## config.mk

```make
export PLATFORM = ihp-sg13g2
export DESIGN_NAME = instr_mem_loader_flat
export DESIGN_NICKNAME = d
export VERILOG_FILES = /design/src/rtl/instr_mem_loader_if.sv /design/src/rtl/instr_mem_loader.sv /design/src/flat_wrapper.sv
export SDC_FILE = /design/constraint.sdc
export NUM_CORES = 1
export LEC_CHECK = 0
export BUFFER_PORTS_ARGS = -buffer_cell sg13g2_buf_2
export CAP_MARGIN = 0
export CORE_ASPECT_RATIO = 0.7
export CORE_UTILIZATION = 50
export CTS_BUF_LIST = sg13g2_buf_4 sg13g2_buf_8
export DETAILED_ROUTE_END_ITERATION = 12
export PLACE_DENSITY = 0.84
export SETUP_SLACK_MARGIN = 0.2
export SYNTH_ARGS = -nofsm -noshare
export SYNTH_HDL_FRONTEND = slang
export SYNTH_SLANG_ARGS = --single-unit
```

## constraint.sdc

```tcl
create_clock -name clk -period 1.3 [get_ports clk]
set_input_delay 0.26 -clock clk [delete_from_list [all_inputs] [get_ports clk]]
set_output_delay 0.26 -clock clk [all_outputs]
set_load 0.01 [all_outputs]
```

## src/rtl/instr_mem_loader_if.sv

```systemverilog
// Byte-stream in / instruction-memory write out bundle for instr_mem_loader.
// master = loader side, slave = stream source + memory side.
interface instr_mem_loader_if #(
  parameter int ADDR_W = 7
);
  logic [7:0]        byte_data;
  logic              byte_valid;
  logic              byte_ready;
  logic              mem_we;
  logic [ADDR_W-1:0] mem_addr;
  logic [31:0]       mem_wdata;

  modport master (
    input  byte_data, byte_valid,
    output byte_ready, mem_we, mem_addr, mem_wdata
  );

  modport slave (
    output byte_data, byte_valid,
    input  byte_ready, mem_we, mem_addr, mem_wdata
  );
endinterface

```

## src/rtl/instr_mem_loader.sv

```systemverilog
// Assembles little-endian words from a byte stream, writes them to imem, pads the rest with NOP.
// Optional LOADER_CHECKSUM_EN: trailing 32-bit checksum word compared against the modular sum of data words.
module instr_mem_loader #(
  parameter int          DEPTH    = 128,
  parameter int          ADDR_W   = 7,
  parameter logic [31:0] NOP_WORD = 32'h00000013
) (
  input  logic                clk,
  input  logic                rst_n,
  input  logic                start_i,
  input  logic [ADDR_W:0]     word_count_i,
  instr_mem_loader_if.master  bus,
  output logic                busy_o,
  output logic                done_o,
  output logic                error_o
);

  typedef enum logic [2:0] {IDLE, RECV, WRITE, FILL, DONE} state_t;

  localparam logic [ADDR_W:0] DEPTH_C = (ADDR_W+1)'(DEPTH);
  localparam logic [ADDR_W:0] LAST_C  = (ADDR_W+1)'(DEPTH - 1);
  localparam logic [ADDR_W:0] ONE_C   = (ADDR_W+1)'(1);

  state_t          state_q, state_d;
  logic [1:0]      byte_cnt_q, byte_cnt_d;
  logic [ADDR_W:0] idx_q, idx_d;
  logic [ADDR_W:0] count_q, count_d;
  logic [31:0]     word_q, word_d;
  logic            done_q, done_d;
  logic            error_q, error_d;

  logic            can_start, start_ok, start_bad, byte_acc, last_byte;
  logic [ADDR_W:0] idx_inc;

`ifdef LOADER_CHECKSUM_EN
  logic            cks_phase_q, cks_phase_d;
  logic            cks_bad_q, cks_bad_d;
  logic [31:0]     sum_q, sum_d;
`endif

  assign can_start = (state_q == IDLE) || (state_q == DONE);
  assign start_ok  = can_start && start_i && (word_count_i <= DEPTH_C);
  assign start_bad = can_start && start_i && (word_count_i >  DEPTH_C);
  assign byte_acc  = (state_q == RECV) && bus.byte_valid;
  assign last_byte = byte_acc && (byte_cnt_q == 2'd3);
  assign idx_inc   = idx_q + ONE_C;

  always_ff @(posedge clk or negedge rst_n) begin
    if (!rst_n) state_q <= IDLE;
    else        state_q <= state_d;
  end

  always_comb begin
    state_d = state_q;
    case (state_q)
      IDLE, DONE: begin
        if (start_bad) begin
          state_d = DONE;
        end else if (start_ok) begin
`ifdef LOADER_CHECKSUM_EN
          state_d = RECV;
`else
          state_d = (word_count_i == '0) ? FILL : RECV;
`endif
        end
      end
      RECV: begin
        if (last_byte) begin
`ifdef LOADER_CHECKSUM_EN
          if (cks_phase_q) state_d = (count_q == DEPTH_C) ? DONE : FILL;
          else             state_d = WRITE;
`else
          state_d = WRITE;
`endif
        end
      end
      WRITE: begin
        if (idx_inc == count_q) begin
`ifdef LOADER_CHECKSUM_EN
          state_d = RECV;
`else
          state_d = (count_q == DEPTH_C) ? DONE : FILL;
`endif
        end else begin
          state_d = RECV;
        end
      end
      FILL: begin
        if (idx_q == LAST_C) state_d = DONE;
      end
      default: state_d = IDLE;
    endcase
  end

  always_comb begin
    bus.byte_ready = 1'b0;
    bus.mem_we     = 1'b0;
    bus.mem_addr   = idx_q[ADDR_W-1:0];
    bus.mem_wdata  = word_q;
    busy_o         = 1'b0;
    case (state_q)
      RECV: begin
        bus.byte_ready = 1'b1;
        busy_o         = 1'b1;
      end
      WRITE: begin
        bus.mem_we = 1'b1;
        busy_o     = 1'b1;
      end
      FILL: begin
        bus.mem_we    = 1'b1;
        bus.mem_wdata = NOP_WORD;
        busy_o        = 1'b1;
      end
      default: ;
    endcase
  end

  assign done_o  = done_q;
  assign error_o = error_q;

  always_comb begin
    byte_cnt_d = byte_cnt_q;
    idx_d      = idx_q;
    count_d    = count_q;
    word_d     = word_q;
    done_d     = done_q;
    error_d    = error_q;
`ifdef LOADER_CHECKSUM_EN
    cks_phase_d = cks_phase_q;
    cks_bad_d   = cks_bad_q;
    sum_d       = sum_q;
`endif

    if (start_ok) begin
      count_d    = word_count_i;
      idx_d      = '0;
      byte_cnt_d = 2'd0;
      done_d     = 1'b0;
      error_d    = 1'b0;
`ifdef LOADER_CHECKSUM_EN
      cks_phase_d = (word_count_i == '0);
      cks_bad_d   = 1'b0;
      sum_d       = '0;
`endif
    end

    if (byte_acc) begin
      word_d[8*byte_cnt_q +: 8] = bus.byte_data;
      byte_cnt_d                = byte_cnt_q + 2'd1;
`ifdef LOADER_CHECKSUM_EN
      if (last_byte && cks_phase_q) begin
        cks_bad_d   = ({bus.byte_data, word_q[23:0]} != sum_q);
        cks_phase_d = 1'b0;
      end
`endif
    end

    if (state_q == WRITE) begin
      idx_d = idx_inc;
`ifdef LOADER_CHECKSUM_EN
      sum_d = sum_q + word_q;
      if (idx_inc == count_q) cks_phase_d = 1'b1;
`endif
    end

    if (state_q == FILL) idx_d = idx_inc;

    // done/error latch on entry to DONE; a bad start while in DONE re-asserts error there
    if (start_bad) begin
      done_d  = 1'b1;
      error_d = 1'b1;
    end else if ((state_d == DONE) && (state_q != DONE)) begin
      done_d = 1'b1;
`ifdef LOADER_CHECKSUM_EN
      error_d = error_d | cks_bad_d;
`endif
    end
  end

  always_ff @(posedge clk or negedge rst_n) begin
    if (!rst_n) begin
      byte_cnt_q <= 2'd0;
      idx_q      <= '0;
      count_q    <= '0;
      word_q     <= '0;
      done_q     <= 1'b0;
      error_q    <= 1'b0;
`ifdef LOADER_CHECKSUM_EN
      cks_phase_q <= 1'b0;
      cks_bad_q   <= 1'b0;
      sum_q       <= '0;
`endif
    end else begin
      byte_cnt_q <= byte_cnt_d;
      idx_q      <= idx_d;
      count_q    <= count_d;
      word_q     <= word_d;
      done_q     <= done_d;
      error_q    <= error_d;
`ifdef LOADER_CHECKSUM_EN
      cks_phase_q <= cks_phase_d;
      cks_bad_q   <= cks_bad_d;
      sum_q       <= sum_d;
`endif
    end
  end

endmodule

```

## src/flat_wrapper.sv

```systemverilog
// flat-port wrapper written by rule: the top's interface ports become plain ports
module instr_mem_loader_flat 
#(
  parameter int          DEPTH    = 128,
  parameter int          ADDR_W   = 7,
  parameter logic [31:0] NOP_WORD = 32'h00000013
)
  (clk, rst_n, start_i, word_count_i, busy_o, done_o, error_o, bus_byte_data, bus_byte_valid, bus_byte_ready, bus_mem_we, bus_mem_addr, bus_mem_wdata);
  instr_mem_loader_if #(.ADDR_W(ADDR_W)) bus_i ();
  input  logic clk;
  input  logic rst_n;
  input  logic start_i;
  input  logic [ADDR_W:0] word_count_i;
  output logic busy_o;
  output logic done_o;
  output logic error_o;
  input wire logic [$bits(bus_i.byte_data)-1:0] bus_byte_data;
  input wire logic [$bits(bus_i.byte_valid)-1:0] bus_byte_valid;
  output wire logic [$bits(bus_i.byte_ready)-1:0] bus_byte_ready;
  output wire logic [$bits(bus_i.mem_we)-1:0] bus_mem_we;
  output wire logic [$bits(bus_i.mem_addr)-1:0] bus_mem_addr;
  output wire logic [$bits(bus_i.mem_wdata)-1:0] bus_mem_wdata;
  assign bus_i.byte_data = bus_byte_data;
  assign bus_i.byte_valid = bus_byte_valid;
  assign bus_byte_ready = bus_i.byte_ready;
  assign bus_mem_we = bus_i.mem_we;
  assign bus_mem_addr = bus_i.mem_addr;
  assign bus_mem_wdata = bus_i.mem_wdata;
  instr_mem_loader #(.DEPTH(DEPTH), .ADDR_W(ADDR_W), .NOP_WORD(NOP_WORD)) u_core (.clk(clk), .rst_n(rst_n), .start_i(start_i), .word_count_i(word_count_i), .bus(bus_i), .busy_o(busy_o), .done_o(done_o), .error_o(error_o));
endmodule
```

-- Yosys cells after proc, flatten, opt, wreduce, memory -nomap -nowiden
Index checks and enable logic that the tools add are counted.
- register bits after elaboration: 55
- bits of input ports: 20
- output and inout bits: 44
- logic and storage cells: 62
- $add $sub $neg: 3
- $lt $le $gt $ge: 2
- equal/unequal tests: 10
- shift operators: 2
- mux-type cells: 22
- reduce and logical (&&, ||, !) cells: 16
- operators with widths (kind ; count):
    5-bit negator with 34-bit output ; 1
    8-bit by 34-bit variable shift with 32-bit output, first input constant ; 1
    8-bit by 34-bit variable part select with 32-bit output ; 1
    32-bit bitwise mux ; 1
    32-bit two-way mux ; 1
    8-bit two-way mux ; 3
    3-bit two-way mux ; 6
    3-bit one-hot mux with 4 select lines ; 1
    8-bit by 1-bit adder with 8-bit output, second input constant ; 1
    8-bit by 7-bit equality test with 1-bit output, second input constant ; 1
    8-bit equality test ; 1
    8-bit equality test, second input constant ; 1
    8-bit > comparator, second input constant ; 1
    8-bit <= comparator, second input constant ; 1
    8-bit logical NOT ; 1
    1-bit two-way mux ; 7
    3-bit by 2-bit equality test with 1-bit output, second input constant ; 2
    3-bit equality test, second input constant ; 2
    1-bit logical AND ; 6
    2-bit two-way mux ; 3
    3-bit nonzero test ; 2
    2-bit nonzero test ; 2
    2-bit OR reduction ; 2
    3-bit by 1-bit equality test with 1-bit output, second input constant ; 1
    6 further kinds ; 6

-- Longest topological paths before layout
Gate-level depths: netlist (run 1).
- depth after elaboration: 11
- gate-level depth with buffers: 7
- depth with buffers taken out: 7

-- Least setup slack after synthesis (run 1)
OpenSTA, ideal clock, no wires.
- path kind: reg2reg
- from: register u_core.idx_q[1]
- to: register u_core.state_q[1]
- setup time: 130 ps
- data arrival time: 1118 ps
- required time: 1170 ps
- slack: 52 ps
- stages on the path, launching flop included: 8
- path buffers: 1
- clock period less this slack: 1248 ps
- path through: dfrbpq_1 > buf_8 > and4_2 > and3_2 > mux2_1 > nor4_2 > nand3b_1 > o21ai_1
- cells in the longest elaborated chain, start to end: 4
- elaborated cells between the ends (all ways): 6
- classes of those cells: 1 x add/sub; 2 x eq/ne; 3 x mux
- ends and longest elaborated chain (item ; RTL line ; RTL):
    start: declaration ; instr_mem_loader.sv:26 ; logic [ADDR_W:0] idx_q, idx_d;
    start signal: assignment ; instr_mem_loader.sv:196 ; idx_q <= idx_d;
    8-bit by 1-bit adder with 8-bit output ; instr_mem_loader.sv:46 ; assign idx_inc = idx_q + ONE_C;
    8-bit equality test ; instr_mem_loader.sv:78 ; if (idx_inc == count_q) begin
    3-bit two-way mux ; instr_mem_loader.sv:78 ;
    3-bit one-hot mux with 4 select lines * ; instr_mem_loader.sv:55 ; case (state_q)
    via u_core.state_d[1] ; instr_mem_loader.sv:24 ; state_t state_q, state_d;
    end signal: assignment ; instr_mem_loader.sv:50 ; else state_q <= state_d;
    end: declaration ; instr_mem_loader.sv:24 ;
The timed path passes the listed nets; every way through them passes the cells marked *.
A chain may end at the register's enable or synchronous reset.

-- Worst setup path after layout (run 1)
- from: register u_core.state_q[2]
- to: output bus_mem_wdata[31]
- cells in the longest elaborated chain, start to end: 2
- ends and longest elaborated chain (item ; RTL line ; RTL):
    3-bit by 2-bit equality test with 1-bit output ; instr_mem_loader.sv:101 ; case (state_q)
    32-bit two-way mux ; instr_mem_loader.sv:101 ;
    end: declaration ; flat_wrapper.sv:22 ; output wire logic [$bits(bus_i.mem_wdata)-1:0] bus_mem_wdata;
No other way between the ends.

==> run summary, run 1 <==
======================================================================================
Clock slew at reported path FFs .........................................      0.05 ns
Clock network latency to the later pin of the worst-skew pair ...........      0.23 ns
Cell area after technology mapping ......................................     4940 µm²
Antenna violations before repair ........................................            0
Launch instance of the worst register-to-register path .................. u_core.idx_q[1]$_DFFE_PN0P_
Count of unresolved DRC violations after routing ........................            0
Sum of routed wire length over all layers ...............................      10.2 mm
MaxCap Viol Count .......................................................            0
Hold Violations, Final ..................................................            0
Chain of cells forming the critical path ................................ inv_4 -> nand2_2 -> inv_2 -> nand2_2 -> buf_8 -> buf_8 -> and2_1 -> buf_2
Tapcell count ...........................................................            0
Endpoint kind of the worst setup timing path ............................   output pin
I/O pin total ...........................................................           64
Combined area of the multi-input logic cells ............................     2100 µm²
Detailed-routing iteration count for the pre-antenna-repair pass ........            4
Hold-fix buffer count after cts .........................................            0
Clock tree from TritonCTS ...............................................        built
Total power divided by cell area ........................................   943 nW/µm²
Floorplan die width .....................................................       154 µm
Largest delay share family, worst path .................................. buffers and inverters
Max incr delay on CP ....................................................      0.20 ns
Remaining global-route overflow .........................................            0
WP data required ........................................................      1.04 ns
Metal3 layer wire length in the routed design ...........................      4.31 mm
Routed vias .............................................................         2202
Layout overhead on the synthesized area .................................        28.1%
Post-layout nets ........................................................          391
Final Worst Setup Slack .................................................    0.0281 ns
Final cycle utilization of the critical path ............................        0.978
Number of max-fanout violations in the final report .....................            0
Synthesized instance count ..............................................          250
Vias per Instance .......................................................         5.86
Total count of max-transition violations in the final report ............            0
Metal2 WL ...............................................................      5.65 mm
Critical Path Fanout Max ................................................            6
H-tree depth reported by CTS ............................................            3
Maximum achievable frequency ............................................      786 MHz
Number of fill cells ....................................................          437
Start point of the critical path ........................................ u_core.state_q[2]$_DFF_PN0_
Post-synthesis net count ................................................          270
Final clock skew ........................................................   0.00662 ns
Routed wire per std cell ................................................      27.0 µm
Number of DRC markers in iteration 0 ....................................          126
Final critical-path required period .....................................      1.27 ns
First-pass GRT wire length ..............................................      15.5 mm
Leading cell types in the layout, fill and taps excluded ................ 71 x buf_2, 49 x dfrbpq_1, 42 x mux2_1
Final non-filler cell total .............................................          376
Leakage power total .....................................................       241 nW
Netlist cell types ......................................................           31
Vias in the first global route ..........................................         2317
Mapped Avg Cell Area ....................................................     19.8 µm²
Post-layout utilization of the core .....................................        0.673
TritonCTS buffer count ..................................................            9
Port buffer count .......................................................           63
Worst-case clock buffer depth ...........................................            2
Total GRT Usage .........................................................       0.0745
CP Data Arrival Time ....................................................      1.01 ns
Dpl cells ...............................................................          331
Setup WS pre-CTS ........................................................    0.0180 ns
Start point of the worst hold path ...................................... word_count_i[2]
Proportion of synthesized chip area in sequential cells .................        0.545
Unrepaired setup endpoints after global routing .........................          yes
Maximum number of pins on one net before global-route repair ............            9
Most common cell after layout, fill and taps aside ......................        buf_2
Crit path kind .......................................................... register to output pin
Critical Path Start Type ................................................     register
Core area ...............................................................     9410 µm²
Number of diodes ........................................................            0
Half-perimeter wire length after placement ..............................      7.62 mm
Number of warnings printed during yosys synthesis .......................            1
Maximum resistive drop on vdd ...........................................      12.3 mV
Post-route antenna net violation count ..................................            0
Standard-cell row count .................................................           21
Master cell of the clock root buffer ....................................        buf_4
Slowest cell on crit path ...............................................     dfrbpq_2
Bufs and invs on worst path .............................................            5
Routed length on Metal4 .................................................       202 µm
Initial core utilization ................................................        0.525
Run status ..............................................................    completed
Worst slew pin tran .....................................................     0.269 ns
Register bit total from synthesis .......................................           55
Overall die area ........................................................    18200 µm²
Endpoints failing setup .................................................            0
Final-layout setup total negative slack .................................         0 ns
Headroom to the max-slew limit ..........................................        0.893
Class of the most critical hold timing path ............................. primary input to register
Die Y ...................................................................       118 µm
Num Clock Sinks .........................................................           55
Share of layout cells above drive strength 1 ............................        0.327
Register cell area after layout .........................................     2710 µm²
Weighted congestion reported at the end of routability-driven placement .        0.481
======================================================================================
-- area by class of cell --
type | instances | share of cell area
clock buffer | 9 | 0.0206
clock inverter | 7 | 0.00602
inverter | 4 | 0.00487
multi-input combinational | 175 | 0.332
sequential | 55 | 0.427
timing repair buffer | 126 | 0.209
-- timing repair --
item,in CTS,in global routing
hold endpoints to repair,0,0
gates resized for setup,36,18
setup buffers,19,10
setup endpoints to repair,72,89
pin swaps,15,9
-- worst paths after layout --
path / depth (start not counted) / slack, ns / endpoint
worst min-delay path: 2 / 0.23 / u_core.count_q[2]$_DFFE_PN0P_
max in group asynchronous: 3 / 0.65 / u_core.word_q[6]$_DFFE_PN0P_
worst min register to register: 1 / 0.32 / u_core.word_q[4]$_DFFE_PN0P_
worst max register to register: 6 / 0.05 / u_core.state_q[1]$_DFF_PN0_
worst max-delay path: 8 / 0.03 / bus_mem_wdata[31]
min in group asynchronous: 1 / 0.26 / u_core.word_q[31]$_DFFE_PN0P_
-- cells by family after synthesis --
group	synth area share
and+or+nand+nor	0.186
DFF	0.545
muxes	0.154
AOI/OAI and AO/OA	0.0606
buffers and inverters	0.0363
xor gates and xnor gates	0.0176
-- per-layer routing --
| metal | up-vias | part of all wire | GRT usage |
|---|---|---|---|
| Metal1 | 1153 | - | - |
| Metal5 | - | 0.00030 | 0 |
| Metal4 | 2 | 0.020 | 0.00153 |
| Metal2 | 1003 | 0.56 | 0.188 |
| Metal3 | 44 | 0.42 | 0.118 |
-- registers in the layout, summed over array words and instances (netlist names) --
| signal | cells |
|---|---|
| u_core.state_q | 3 |
| u_core.byte_cnt_q | 2 |
| u_core.done_o | 1 |
| u_core.idx_q | 8 |
| u_core.word_q | 32 |
| u_core.count_q | 8 |
| u_core.error_o | 1 |
-- cells in the mapped netlist --
master | count | area [µm²]
a21o_1 | 3 | 38.1
a21oi_1 | 11 | 99.8
a221oi_1 | 1 | 14.5
a22oi_1 | 1 | 10.8
and2_1 | 30 | 272
and3_2 | 1 | 12.7
and4_1 | 3 | 43.5
and4_2 | 1 | 16.3
buf_1 | 12 | 87.1
buf_2 | 1 | 9.07
buf_4 | 1 | 14.5
buf_8 | 2 | 47.2
dfrbpq_1 | 55 | 2690
inv_1 | 4 | 21.8
mux2_1 | 42 | 762
nand2_1 | 9 | 65.3
nand2_2 | 3 | 32.7
nand2b_1 | 7 | 63.5
nand3_1 | 6 | 54.4
nand3b_1 | 3 | 38.1
nand4_1 | 1 | 10.9
nor2_1 | 12 | 87.1
nor2b_1 | 8 | 72.6
nor3_1 | 3 | 27.2
nor3_2 | 3 | 49.0
nor4_1 | 4 | 43.5
nor4_2 | 1 | 21.8
o21ai_1 | 15 | 136
or2_1 | 1 | 9.07
xnor2_1 | 4 | 58.1
xor2_1 | 2 | 29.0
-- power by group --
| group | internal, W | switching, W |
|---|---|---|
| combinational | 0.00107 | 0.000786 |
| sequential | 0.00319 | 0.000303 |
| clock | 0.000272 | 0.000360 |
| total | 0.00453 | 0.00145 |
-- per-stage QoR --
stage | total power (W) | hold slack [ns] | cell area [µm²]
2_1_floorplan | 0.00450 | 0.287 | 4950
3_3_place_gp | 0.00512 | 0.304 | 5630
3_5_place_dp | 0.00520 | 0.309 | 5630
4_1_cts | 0.00591 | 0.217 | 6150
5_1_grt | 0.00628 | 0.205 | 6330
6_report | 0.00597 | 0.225 | 6330
Power figures use the tool's default switching activity.
==> run 2: changes to the inputs <==
Clock period 1.3 ns to 1 ns, I/O delays scaled along.
==> run 2 against run 1 <==
Sequential power increased by 30%. The run now ends with setup timing unresolved. Clock power increased by 31%. Global-route usage increased by 0.33 points.
==> run summary, run 2 (same netlist as run 1, synthesis figures left out) <==
======================================================================================
Share of layout cells above drive strength 1 ............................        0.372   +0.0448
Critical Path Fanout Max ................................................            4   -2
Total power divided by cell area ........................................  1200 nW/µm²   +27%
Number of flip-flops under the largest register name ....................           32   unchanged
Sum of routed wire length over all layers ...............................      11.0 mm   +8.4%
Register cell area after layout .........................................     2710 µm²   about the same
Detailed-routing iteration count for the pre-antenna-repair pass ........            4   unchanged
Internal Pwr Total ......................................................    0.00615 W   +36%
Post-layout utilization of the core .....................................        0.724   +0.0513
Leakage power total .....................................................       225 nW   -6.6%
Final clock skew ........................................................    0.0102 ns   +0.00357 ns
MaxCap Viol Count .......................................................            0   unchanged
Endpoint kind of the worst setup timing path ............................   output pin
Post-layout nets ........................................................          421   +7.7%
Max incr delay on CP ....................................................      0.20 ns   about the same
Leading cell types in the layout, fill and taps excluded ................ 76 x buf_2, 50 x buf_1, 48 x dfrbpq_1
Chain of cells forming the critical path ................................ inv_2 -> nand2_2 -> inv_2 -> nand2_2 -> buf_8 -> buf_1 -> buf_1 -> nand2b_1 -> buf_2
Vias per Instance .......................................................         5.76   -1.6%
Endpoints failing setup .................................................           88   +88
Depth of the worst hold-timing path .....................................            2   unchanged
Num Clock Sinks .........................................................           55   unchanged
Slowest cell on crit path ...............................................     dfrbpq_2
Maximum achievable frequency ............................................      796 MHz
Routed vias .............................................................         2339   +6.2%
H-tree depth reported by CTS ............................................            3   unchanged
Number of DRC markers in iteration 0 ....................................          113   -10%
Number of fill cells ....................................................          398   -8.9%
Half-perimeter wire length after placement ..............................      7.77 mm   +2.0%
Maximum number of pins on one net before global-route repair ............            9   unchanged
Remaining global-route overflow .........................................            0   unchanged
Overall die area ........................................................    18200 µm²   unchanged
Antenna violations before repair ........................................            0   unchanged
Worst slew pin tran .....................................................     0.255 ns   -0.0140 ns
Clock tree from TritonCTS ...............................................        built
Headroom to the max-slew limit ..........................................        0.898   +0.00557
I/O pin total ...........................................................           64   unchanged
Standard-cell row count .................................................           21   unchanged
Post-route antenna net violation count ..................................            0   unchanged
Clk pwr share ...........................................................        0.101   -0.005
Master cell of the clock root buffer ....................................        buf_4
First-pass GRT wire length ..............................................      16.1 mm   +3.7%
Total GRT Usage .........................................................       0.0779   +0.00335
Cell depth of the worst flop-to-flop path ...............................            8   +2
Clock slew at reported path FFs .........................................      0.05 ns   about the same
Layout overhead on the synthesized area .................................        37.9%
Worst-case clock buffer depth ...........................................            2   unchanged
Combined area of the multi-input logic cells ............................     2140 µm²   +2.0%
Count of unresolved DRC violations after routing ........................            0   unchanged
Maximum resistive drop on vdd ...........................................      15.6 mV   +27%
Class of the most critical hold timing path ............................. primary input to register
Core area ...............................................................     9410 µm²   unchanged
Clock network latency to the later pin of the worst-skew pair ...........      0.23 ns   about the same
Top Registers ........................................................... u_core.word_q (32), u_core.count_q (8), u_core.idx_q (8)
Number of max-fanout violations in the final report .....................            0   unchanged
Tapcell count ...........................................................            0   unchanged
Final critical-path required period .....................................      1.26 ns
Placed standard-cell area ...............................................     5950 µm²   +5.7%
Total count of max-transition violations in the final report ............            0   unchanged
Final cycle utilization of the critical path ............................         1.26
Combinational cell fraction of total power ..............................        0.344   +0.034
Worst-case hold slack ...................................................     0.177 ns   -0.0489 ns
Reg-to-reg slack, setup .................................................     -0.24 ns   -0.29 ns
Violations in the final reports ......................................... setup timing
Vias in the first global route ..........................................         2356   +1.7%
Initial core utilization ................................................        0.525   unchanged
Number of diodes ........................................................            0   unchanged
Unrepaired setup endpoints after global routing .........................          yes
Routed wire per std cell ................................................      27.1 µm   +0.38%
Final Worst Setup Slack .................................................    -0.257 ns   -0.285 ns
Crit path kind .......................................................... register to output pin
TritonCTS buffer count ..................................................            9   unchanged
Most common cell after layout, fill and taps aside ......................        buf_2
Critical Path Start Type ................................................     register
Hold-fix buffer count after cts .........................................            0   unchanged
Top register by number of flip-flops .................................... u_core.word_q
Port buffer count .......................................................           63   unchanged
Run status .............................................................. complete, but fails checks
WP data required ........................................................      0.80 ns   -0.24 ns
Part of the total power dissipated in sequential elements ...............        0.554   -0.030
Die Y ...................................................................       118 µm   unchanged
CP Data Arrival Time ....................................................      1.06 ns   +0.05 ns
Hold Violations, Final ..................................................            0   unchanged
Floorplan die width .....................................................       154 µm   unchanged
Area of all placed cells without fillers ................................     6810 µm²   +7.6%
Net switching power figure ..............................................    0.00201 W   +39%
Weighted congestion reported at the end of routability-driven placement .        0.490   +1.9%
Switching share of power ................................................        0.247   +0.00406
======================================================================================
-- run 2: layer usage --
metal	wire, µm	vias to the layer above	track usage	part of all wire
Metal1	-	1217	-	-
Metal3	4650	54	0.120	0.42
Metal2	6060	1068	0.198	0.55
Metal5	0	-	0	0
Metal4	300	0	0.00331	0.027
-- run 2: worst max-delay path, delay by kind of cell, from the launching register on --
kind,cells,cell delay [ns]
simple gates,3,0.20
flops,1,0.20
buf+inv,6,0.43
-- run 2: what timing repair did --
action / in CTS / in global routing
pin swaps: 12 / 14
gates resized for setup: 38 / 27
endpoints found under the setup margin: 95 / 96
endpoints found under the hold margin: 0 / 0
setup buffers: 22 / 10
-- run 2: layout make-up --
cell class / count / share of cell area
flip-flops and latches: 55 / 0.397
multi-input cells: 175 / 0.315
repair buffers: 156 / 0.259
clock buffers: 9 / 0.0192
clock inverters: 7 / 0.00559
inverters: 4 / 0.00399
-- run 2: power by group through the flow --
stage	clock, W	sequential (W)	combinational, W
2_1_floorplan	0	0.00444	0.00148
3_3_place_gp	0	0.00453	0.00229
3_5_place_dp	0	0.00456	0.00238
6_report	0.000827	0.00453	0.00281
4_1_cts	0.000840	0.00451	0.00264
5_1_grt	0.000924	0.00459	0.00303
-- run 2: stage by stage --
stage / cells / TNS, ns / setup WS (ns) / total power [W]
6_report: 406 / -13.30 / -0.257 / 0.00817
5_1_grt: 406 / -18.46 / -0.340 / 0.00855
4_1_cts: 396 / -9.14 / -0.221 / 0.00799
3_5_place_dp: 358 / -3.28 / -0.218 / 0.00694
3_3_place_gp: 358 / -1.94 / -0.143 / 0.00682
2_1_floorplan: 250 / -1.99 / -0.246 / 0.00592
-- run 2: worst paths after layout --
kind,startpoint,end
max reg2reg,u_core.idx_q[2]$_DFFE_PN0P_,u_core.state_q[0]$_DFF_PN0_
max,u_core.state_q[2]$_DFF_PN0_,bus_mem_wdata[0]
min,bus_byte_data[3],u_core.word_q[27]$_DFFE_PN0P_
max in group asynchronous,rst_n,u_core.word_q[2]$_DFFE_PN0P_
min in group asynchronous,rst_n,u_core.count_q[0]$_DFFE_PN0P_
min reg2reg,u_core.word_q[21]$_DFFE_PN0P_,u_core.word_q[21]$_DFFE_PN0P_
